## src/rtl/gh_pkg.sv

```systemverilog
// Shared constants and types for the Groestl ShiftBytes datapath: row count,
// byte/state types and the per-row left-rotation amounts for P and Q.
package gh_pkg;

    localparam int GH_ROWS = 8;

    typedef logic [7:0]              gh_byte_t;
    typedef logic [8*GH_ROWS*8-1:0]  gh_state512_t;
    typedef logic [8*GH_ROWS*16-1:0] gh_state1024_t;

    typedef logic [3:0]                gh_shift_t;
    typedef gh_shift_t [GH_ROWS-1:0]   gh_shift_vec_t;

    // Element [0] is the least significant nibble, so row 0 is written last.
    localparam gh_shift_vec_t GH_SHIFT_P512  = {4'd7, 4'd6, 4'd5, 4'd4, 4'd3, 4'd2, 4'd1, 4'd0};
    localparam gh_shift_vec_t GH_SHIFT_Q512  = {4'd6, 4'd4, 4'd2, 4'd0, 4'd7, 4'd5, 4'd3, 4'd1};
    localparam gh_shift_vec_t GH_SHIFT_P1024 = {4'd11, 4'd6, 4'd5, 4'd4, 4'd3, 4'd2, 4'd1, 4'd0};
    localparam gh_shift_vec_t GH_SHIFT_Q1024 = {4'd6, 4'd4, 4'd2, 4'd0, 4'd11, 4'd5, 4'd3, 4'd1};

endpackage

```

## src/rtl/gh_shift_bytes_logic.sv

```systemverilog
// Combinational ShiftBytes: rotates each row left by its P/Q amount.
// With GH_SHIFT_TRANSPOSE_EN the result can optionally be transposed (8x8 only).
module gh_shift_bytes_logic
    import gh_pkg::*;
#(
    parameter int COLS = 8
) (
    input  logic [8*GH_ROWS*COLS-1:0] state_i,
    input  logic                      mode_q,
`ifdef GH_SHIFT_TRANSPOSE_EN
    input  logic                      transpose_i,
`endif
    output logic [8*GH_ROWS*COLS-1:0] state_o
);

    localparam int IDX_W = (COLS > 8) ? 4 : 3;
    localparam gh_shift_vec_t SH_P = (COLS == 16) ? GH_SHIFT_P1024 : GH_SHIFT_P512;
    localparam gh_shift_vec_t SH_Q = (COLS == 16) ? GH_SHIFT_Q1024 : GH_SHIFT_Q512;

    typedef logic [IDX_W-1:0] col_idx_t;

    gh_byte_t in_b  [GH_ROWS][COLS];
    gh_byte_t shf_b [GH_ROWS][COLS];

    // COLS is a power of two, so the column index wraps by plain truncation.
    for (genvar r = 0; r < GH_ROWS; r++) begin : g_row
        gh_shift_t sh_r;
        assign sh_r = mode_q ? SH_Q[r] : SH_P[r];
        for (genvar c = 0; c < COLS; c++) begin : g_col
            col_idx_t src;
            assign in_b[r][c]  = state_i[8*(c*GH_ROWS+r) +: 8];
            assign src         = col_idx_t'(c) + col_idx_t'(sh_r);
            assign shf_b[r][c] = in_b[r][src];
        end
    end

`ifdef GH_SHIFT_TRANSPOSE_EN
    if (COLS != GH_ROWS) begin : g_bad_transpose
        $error("gh_shift_bytes_logic: transpose requires a square 8x8 state");
    end else begin : g_out
        for (genvar r = 0; r < GH_ROWS; r++) begin : g_row
            for (genvar c = 0; c < COLS; c++) begin : g_col
                assign state_o[8*(c*GH_ROWS+r) +: 8] = transpose_i ? shf_b[c][r] : shf_b[r][c];
            end
        end
    end
`else
    for (genvar r = 0; r < GH_ROWS; r++) begin : g_out_row
        for (genvar c = 0; c < COLS; c++) begin : g_out_col
            assign state_o[8*(c*GH_ROWS+r) +: 8] = shf_b[r][c];
        end
    end
`endif

endmodule

```

## src/rtl/gh_shift_bytes_pipe.sv

```systemverilog
// Two-entry elastic ShiftBytes stage (input register A, output register B)
// with valid/ready handshake and flush. Optional feature: GH_SHIFT_TRANSPOSE_EN.
module gh_shift_bytes_pipe
    import gh_pkg::*;
#(
    parameter int ROWS  = 8,
    parameter int COLS  = 8,
    parameter int TAG_W = 4
) (
    input  logic                   clk,
    input  logic                   rst_n,
    input  logic                   flush,
    input  logic                   in_valid,
    output logic                   in_ready,
    input  logic [8*ROWS*COLS-1:0] in_data,
    input  logic                   in_mode_q,
    input  logic [TAG_W-1:0]       in_tag,
`ifdef GH_SHIFT_TRANSPOSE_EN
    input  logic                   in_transpose,
`endif
    output logic                   out_valid,
    input  logic                   out_ready,
    output logic [8*ROWS*COLS-1:0] out_data,
    output logic [TAG_W-1:0]       out_tag
);

    localparam int DATA_W = 8 * ROWS * COLS;

    if (ROWS != GH_ROWS) begin : g_bad_rows
        $error("gh_shift_bytes_pipe: ROWS must be 8");
    end
    if (COLS != 8 && COLS != 16) begin : g_bad_cols
        $error("gh_shift_bytes_pipe: COLS must be 8 or 16");
    end

    logic              valid_a_q, valid_a_d;
    logic [DATA_W-1:0] data_a_q,  data_a_d;
    logic              mode_a_q,  mode_a_d;
    logic [TAG_W-1:0]  tag_a_q,   tag_a_d;
`ifdef GH_SHIFT_TRANSPOSE_EN
    logic              xpose_a_q, xpose_a_d;
`endif
    logic              valid_b_q, valid_b_d;
    logic [DATA_W-1:0] data_b_q,  data_b_d;
    logic [TAG_W-1:0]  tag_b_q,   tag_b_d;

    logic              b_free;
    logic              a_to_b;
    logic              accept;
    logic [DATA_W-1:0] shifted;

    gh_shift_bytes_logic #(
        .COLS        (COLS)
    ) u_logic (
        .state_i     (data_a_q),
        .mode_q      (mode_a_q),
`ifdef GH_SHIFT_TRANSPOSE_EN
        .transpose_i (xpose_a_q),
`endif
        .state_o     (shifted)
    );

    // B frees up when empty or being drained; A may refill whenever it empties into B.
    assign b_free   = !valid_b_q || out_ready;
    assign in_ready = (!valid_a_q || b_free) && !flush;
    assign a_to_b   = valid_a_q && b_free;
    assign accept   = in_valid && in_ready;

    always_comb begin
        // NOTE: every *_d gets its hold value first, so no path leaves it unassigned (no latch).
        valid_a_d = valid_a_q;
        data_a_d  = data_a_q;
        mode_a_d  = mode_a_q;
        tag_a_d   = tag_a_q;
`ifdef GH_SHIFT_TRANSPOSE_EN
        xpose_a_d = xpose_a_q;
`endif
        valid_b_d = valid_b_q;
        data_b_d  = data_b_q;
        tag_b_d   = tag_b_q;

        if (flush) begin
            valid_a_d = 1'b0;
            valid_b_d = 1'b0;
        end else begin
            if (a_to_b) begin
                valid_b_d = 1'b1;
                data_b_d  = shifted;
                tag_b_d   = tag_a_q;
            end else if (out_ready) begin
                valid_b_d = 1'b0;
            end

            if (accept) begin
                valid_a_d = 1'b1;
                data_a_d  = in_data;
                mode_a_d  = in_mode_q;
                tag_a_d   = in_tag;
`ifdef GH_SHIFT_TRANSPOSE_EN
                xpose_a_d = in_transpose;
`endif
            end else if (a_to_b) begin
                valid_a_d = 1'b0;
            end
        end
    end

    // NOTE: the data registers are reset too, because out_data/out_tag must read 0 during reset.
    always_ff @(posedge clk or negedge rst_n) begin
        if (!rst_n) begin
            // NOTE: non-blocking assignments so every register samples pre-edge values.
            valid_a_q <= 1'b0;
            data_a_q  <= '0;
            mode_a_q  <= 1'b0;
            tag_a_q   <= '0;
`ifdef GH_SHIFT_TRANSPOSE_EN
            xpose_a_q <= 1'b0;
`endif
            valid_b_q <= 1'b0;
            data_b_q  <= '0;
            tag_b_q   <= '0;
        end else begin
            valid_a_q <= valid_a_d;
            data_a_q  <= data_a_d;
            mode_a_q  <= mode_a_d;
            tag_a_q   <= tag_a_d;
`ifdef GH_SHIFT_TRANSPOSE_EN
            xpose_a_q <= xpose_a_d;
`endif
            valid_b_q <= valid_b_d;
            data_b_q  <= data_b_d;
            tag_b_q   <= tag_b_d;
        end
    end

    assign out_valid = valid_b_q;
    assign out_data  = data_b_q;
    assign out_tag   = tag_b_q;

endmodule

```

## config.mk

```make
export PLATFORM = ihp-sg13g2
export DESIGN_NAME = gh_shift_bytes_pipe
export DESIGN_NICKNAME = d
export VERILOG_FILES = /design/src/rtl/gh_pkg.sv /design/src/rtl/gh_shift_bytes_logic.sv /design/src/rtl/gh_shift_bytes_pipe.sv
export SDC_FILE = /design/constraint.sdc
export NUM_CORES = 1
export LEC_CHECK = 0
export BUFFER_PORTS_ARGS = -buffer_cell sg13g2_buf_2
export CAP_MARGIN = 10
export CORE_MARGIN = 20
export CORE_UTILIZATION = 50
export CTS_CLUSTER_DIAMETER = 100
export DETAILED_ROUTE_END_ITERATION = 16
export PLACE_DENSITY = 0.79
export SETUP_SLACK_MARGIN = 0.4
export SLEW_MARGIN = 25
export SYNTH_ARGS = -nofsm -noshare
export SYNTH_HDL_FRONTEND = slang
export SYNTH_SLANG_ARGS = --single-unit
```

## constraint.sdc

```tcl
create_clock -name clk -period 1.2 [get_ports clk]
set_clock_uncertainty 0.15 [all_clocks]
set_input_delay 0.24 -clock clk [delete_from_list [all_inputs] [get_ports clk]]
set_output_delay 0.24 -clock clk [all_outputs]
set_load 0.005 [all_outputs]
```

# Word level (Yosys, flattened, before mapping)
# Index checks and enable logic that the tools add are counted.
dict set report classes {
  reduce_logical 12
  magnitude_cmp 64
  shifts 0
  n_mux 206
  bitwise 65
  n_div 0
  multipliers 0
  addsub 56
  n_eq_ne 0
}
# op n
set ops {}
lappend ops {{$bmux W8 S3} 64}
lappend ops {{$mux W8} 128}
lappend ops {{$ge A4 B4 Y1 const B} 64}
lappend ops {{$not A3 Y4} 64}
lappend ops {{$add A3 B3 Y3 const A} 32}
lappend ops {{$add A2 B3 Y3 const A} 16}
lappend ops {{$add A1 B3 Y3 const A} 8}
lappend ops {{$mux W3} 4}
lappend ops {{$mux W1} 8}
lappend ops {{$reduce_bool A3 Y1} 2}
lappend ops {{$mux W2} 2}
lappend ops {{$reduce_and A2 Y1} 2}
lappend ops {{$logic_and A1 B1 Y1} 3}
lappend ops {{$logic_not A1 Y1} 3}
lappend ops {{$logic_or A1 B1 Y1} 2}
lappend ops {{$not A1 Y1} 1}
dict set report totals {
  mem_bits_ro 0
  memories 0
  mem_bits_rw 0
  in_bits 522
  wordCells 410
  regBits 1035
  latchBits 0
  output_inout_bits 518
}

# Longest topological paths before layout
dict set report depth {
  ltp_word 7
  ltp_mapped 7
  ltp_nobuf 3
}

# Hierarchy
# A second synthesis with hierarchy kept.
dict set report unflattened {
  cells_unflattened 2766
  area_unflattened_um2 86296.5
}
# mod area_per_inst_um2 n_inst seq_area_each_um2 cells_each
set modules_own_cells {}
lappend modules_own_cells {gh_shift_bytes_pipe 74486.6 1 50703.4 2197}
lappend modules_own_cells {gh_shift_bytes_logic 11809.9 1 0.0 569}

# Worst setup path after synthesis
# No wires, ideal clock.
dict set report synth_timing {
  path_kind {input port to flip-flop}
  from {in out_ready}
  to {reg mode_a_q}
  setup_time_ns 0.123
  n_path_buf 3
  path_stages 6
  path_slack_ns 0.002
  arrival_time_ns 0.924
  t_required_ns 0.927
  cell_sequence {nand3b_1 -> nand3b_1 -> buf_8 -> buf_16 -> buf_16 -> mux2_2}
}
dict set report synth_via {
  elab_chain_cells 5
}
# item line_no
set synth_lines {}
lappend synth_lines {{start: declaration} gh_shift_bytes_pipe.sv:22} ;# input logic out_ready,
lappend synth_lines {{$logic_or A1 B1 Y1} gh_shift_bytes_pipe.sv:64} ;# assign b_free = !valid_b_q || out_ready;
lappend synth_lines {{$logic_or A1 B1 Y1} gh_shift_bytes_pipe.sv:65} ;# assign in_ready = (!valid_a_q || b_free) && !flush;
lappend synth_lines {{$logic_and A1 B1 Y1} gh_shift_bytes_pipe.sv:65}
lappend synth_lines {{$logic_and A1 B1 Y1} gh_shift_bytes_pipe.sv:67} ;# assign accept = in_valid && in_ready;
lappend synth_lines {{$reduce_and A2 Y1 (no source line)} n/a}
lappend synth_lines {{end signal: assignment} gh_shift_bytes_pipe.sv:125} ;# mode_a_q <= mode_a_d;
lappend synth_lines {{end: declaration} gh_shift_bytes_pipe.sv:38} ;# logic mode_a_q, mode_a_d;
# No other way between the ends.
# A chain may end at the register's enable or synchronous reset.

# Worst setup path after layout
dict set report layout_timing {
  from {reg valid_a_q}
  to {reg data_a_q[139]}
}
dict set report layout_via {
  elab_chain_cells 5
}
# item line_no
set layout_lines {}
lappend layout_lines {{start: declaration} gh_shift_bytes_pipe.sv:36} ;# logic valid_a_q, valid_a_d;
lappend layout_lines {{start signal: assignment} gh_shift_bytes_pipe.sv:123} ;# valid_a_q <= valid_a_d;
lappend layout_lines {{$logic_not A1 Y1} gh_shift_bytes_pipe.sv:65}
lappend layout_lines {{$logic_or A1 B1 Y1} gh_shift_bytes_pipe.sv:65}
lappend layout_lines {{$logic_and A1 B1 Y1} gh_shift_bytes_pipe.sv:65}
lappend layout_lines {{$logic_and A1 B1 Y1} gh_shift_bytes_pipe.sv:67}
lappend layout_lines {{$reduce_and A2 Y1 (no source line)} n/a}
lappend layout_lines {{end signal: assignment} gh_shift_bytes_pipe.sv:124} ;# data_a_q <= data_a_d;
lappend layout_lines {{end: declaration} gh_shift_bytes_pipe.sv:37} ;# logic [DATA_W-1:0] data_a_q, data_a_d;
# No other way between the ends.

==> results list <==
- Xor-xnor portion of the synthesized cell area: 0%
* Setup TNS Final: -177.26 ns
* Per-instance average area after synthesis: 30.4 sq um
- Worst setup timing slack at the placement stage: -0.685 ns
- In this run the remaining antenna-violating nets after routing total 0.
- The floorplan step defined a core boundary enclosing 0.166 sq mm.
* Fraction of layout instances using a drive strength above 1: 43.7%
* Proportion of netlist area held by the largest area contributor: 60.3%
* Reg-to-reg endpoint: data_a_q[139]$_DFFE_PN0P_
- Die Area: 0.203 sq mm
* Worst min-delay path startpoint: out_ready
- Seq/Total Area, Yosys: 60.3%
* CTS tree: done
* Post-synthesis net count: 3,290
* Post-route cell area: 0.123 sq mm
- RR Startpoint: valid_a_q$_DFFE_PN0P_
* Clock latency on the worst-skew pair: 0.41 ns
- Number of synthesized register bits: 1,035
* Power density normalized to cell area: 977 mW/mm^2
- The run finished, with violations left.
- For this run, the number of Yosys warnings is 1.
- Sorting the synthesized cells by how often they occur yields sg13g2_mux2_1 (1,117), sg13g2_dfrbpq_1 (1,035), sg13g2_mux2_2 (428).
* Total via count after detailed routing: 35,700
* Largest cells by area after synthesis: sg13g2_dfrbpq_1 (60%), sg13g2_mux2_1 (24%), sg13g2_mux2_2 (10%)
* Placed Area: 0.0977 sq mm
- Measured against its own limit, the worst slew margin works out to 88.9%.
* DR WL Metal3: 103 mm
* Psw: 25,900 uW
- Total power: 120,000 uW
- DR DRC count: 0
* Worst ir drop on vdd: 23,900 uV
- Max capacitance violation total: 0
* Distinct cells, synth: 13
- Summing the areas of all and, or, nand and nor instances in the mapped netlist gives 0.0885% of the synthesized area.
- Post-Route Utilization: 74.3%
- Clock-pin slew was measured on the worst setup and hold paths at 0.03 ns.
* Largest net degree at the start of global routing: 17
* Fraction of power consumed by sequential logic: 52.6%
- The analysis attributes to cell leakage a power of 4.41 uW.
- CP Launch Type: flop
- Antenna violations before repair: 2
* Metal2 routed wirelength after detailed routing: 141 mm
- The total overflow left after global routing is 0.
- Most frequent cell after synthesis: sg13g2_mux2_1
- Maximum buffer depth of the clock tree: 4
- Relative to the synthesized area, the layout overhead comes to 46.5%.
* Count of nets after finishing: 5,559
- Register-to-register path setup slack: -0.31 ns
- For the pin with the worst max-slew slack, the measured transition is 0.279 ns.
- After detailed routing, the total wire length is 263 mm.
- Synthesized-area fraction occupied by ao, oa, aoi and oai cells: 0.0108%
- Pins over their slew limit: 0
- Counting every sink on the clock net gives 1,035.
- Floorplan die width: 450 um
- The final reports fail on negative hold slack, max-fanout violations, negative setup slack.
* Starting density of the core: 50.7%
- 1st-iter DRT viols: 2,985
- The number of global-route vias before repair came to 35,400.
- The first global-routing pass estimated 341 mm of wire.
* Final hold viol count: 1
- Number of max-fanout violations in the final report: 1
* Portion of the clock cycle consumed by the worst path in the final layout: 126%
- Number of well taps: 0
* Final hold slack: -0.000740 ns
- Setup repair after global routing could not meet its margin everywhere.
* Top achievable clock speed: 662 MHz
- For hold timing, the worst endpoint is out_valid$_DFFE_PN0P_.
* Die boundary height: 450 um
- Cell at the root of the clock tree: sg13g2_buf_16
- The largest total area in the synthesized netlist belongs to sg13g2_dfrbpq_1.
- Total Routing Usage GR: 15.1%
- The floorplan has 107 rows.
- Arrival time of data at the critical path endpoint: 1.64 ns
- The first TritonRoute pass finished after 5 iterations.
- In this run the tool buffered the top-level ports with 1,039 buffer cells.
* Fraction of power consumed by the clock network: 28.3%
- Combined area of all synthesized cells: 0.0841 sq mm
* Vias per cell: 7.08
- Data required time of the worst path: 1.33 ns
- Synthesized netlist cell count: 2,768
- H-tree levels: 5
- Category of the worst setup path capture point: flop
- Sw frac: 21.5%
- Final GP Congestion: 0.658
- Crit path setup slack, layout: -0.310 ns
- Pin placement for this block handled 1,040 I/O pins.
- The worst setup path is of the reg2reg kind.
- Cell internal power was estimated by the tool at 94,500 uW.
- Time the final worst path needs with I/O delays and setup: 1.51 ns
- In the detailed route, the total length drawn on Metal4 is 18.4 mm.
- Total setup violations reported at the end of the flow: 1,035
- Mux cell area share after synthesis: 34.3%
* Critical path fanouts, max: 8
- Per report_power, the combinational group accounts for 19.1% of the total.
* Number of buffers inserted by hold repair at cts: 520
- Cts bufs inserted: 180
- Primary flip-flop cell chosen by synthesis mapping: sg13g2_dfrbpq_1
* Sum of net half-perimeters after detailed placement: 157 mm
* R2R depth: 10
* Main combinational cell family by area after synthesis: multiplexers
* Instance count along the most critical hold path: 5
- Hold/Removal Path Class: in2reg
* Wire length per cell after detailed routing: 52.1 um
[power by group through the flow]
| stage | Combinational, uW | Sequential (uW) | Clock, uW |
|---|---|---|---|
| global placement | 18600 | 62500 | 0 |
| global route | 24100 | 63800 | 35100 |
| finish | 23000 | 63300 | 34000 |
| floorplan | 9760 | 60800 | 0 |
| detailed placement | 19000 | 62600 | 0 |
| CTS | 21100 | 62500 | 33100 |
[worst max path at each step]
stage / slack (ns) / start / to
after global placement: -0.35 / out_ready / data_a_q[238]$_DFFE_PN0P_
after detailed placement: -0.68 / out_ready / data_a_q[0]$_DFFE_PN0P_
after global routing: -0.43 / valid_a_q$_DFFE_PN0P_ / data_a_q[489]$_DFFE_PN0P_
after CTS: -0.32 / valid_a_q$_DFFE_PN0P_ / in_ready
final: -0.31 / valid_a_q$_DFFE_PN0P_ / data_a_q[139]$_DFFE_PN0P_
after floorplan: 0.008 / out_ready / mode_a_q$_DFFE_PN0P_
[cell families (layout without fill, tap and decap cells)]
group,Yosys count,after routing
DFF,1035,1035
and+or+nand+nor,7,7
muxes,1545,1545
buffers and inverters,180,2454
other,0,1
AOI/OAI and AO/OA,1,1
[through the flow]
stage | cells | hold WS (ns)
floorplan | 2768 | 0.141
global placement | 4184 | 0.158
detailed placement | 4196 | 0.158
CTS | 4983 | -0.120
global route | 5043 | -0.102
finish | 5043 | -0.000740
[registers in the layout (all words and copies together), names as in the netlist]
name / count
out_valid: 1
mode_a_q: 1
valid_a_q: 1
data_a_q: 512
out_tag: 4
out_data: 512
tag_a_q: 4
[what timing repair did]
action / 4_1_cts / 5_1_grt
setup endpoints to repair: 1598 / 1634
resized for setup: 371 / 180
gates cloned: 0 / 0
setup buffers: 80 / 59
pin swaps: 2 / 2
endpoints found under the hold margin: 523 / 1
[placed cells by master (no fill, tap or decap)]
cell,netlist,final
sg13g2_dlygate4sd3_1,0,520
sg13g2_nor2b_2,0,2
sg13g2_nor2_1,2,2
sg13g2_inv_4,0,1
sg13g2_a21oi_1,1,1
sg13g2_inv_1,2,3
sg13g2_antennanp,0,1
sg13g2_mux2_1,1117,1117
sg13g2_buf_1,0,163
sg13g2_buf_2,39,1135
sg13g2_buf_8,19,187
sg13g2_nand3b_1,2,2
sg13g2_mux2_2,428,428
sg13g2_nor3_2,1,1
sg13g2_buf_4,57,33
sg13g2_dfrbpq_2,0,3
sg13g2_dfrbpq_1,1035,1032
sg13g2_buf_16,63,412
[critical path: stages (launching register included)]
cell and delay, ns:
sg13g2_dfrbpq_2 0.19, sg13g2_nand3b_1 0.07, sg13g2_nand3b_1 0.18, sg13g2_buf_16 0.15, sg13g2_buf_16 0.08, sg13g2_buf_16 0.07
sg13g2_buf_16 0.09, sg13g2_buf_16 0.08, sg13g2_buf_16 0.07, sg13g2_buf_16 0.07, sg13g2_mux2_1 0.17
[final cells by class]
class / instances / area [sq um]
clock buffers: 185 / 8370
multi-input cells: 1553 / 28900
repair buffers: 2265 / 35200
diodes: 1 / 5.44
fillers: 4969 / 42600
flip-flops and latches: 1035 / 50700
clock inverters: 2 / 16.3
inverters: 2 / 10.9
[layer usage]
layer | vias to the layer above | track usage (%) | share of wire, %
Metal1 | 15500 | - | -
Metal2 | 18400 | 38.8 | 53
Metal3 | 1812 | 21.8 | 39
Metal4 | 46 | 1.68 | 7.0
Metal5 | - | 0.0267 | 0.36
No activity file was read; power rests on OpenSTA's default activity.
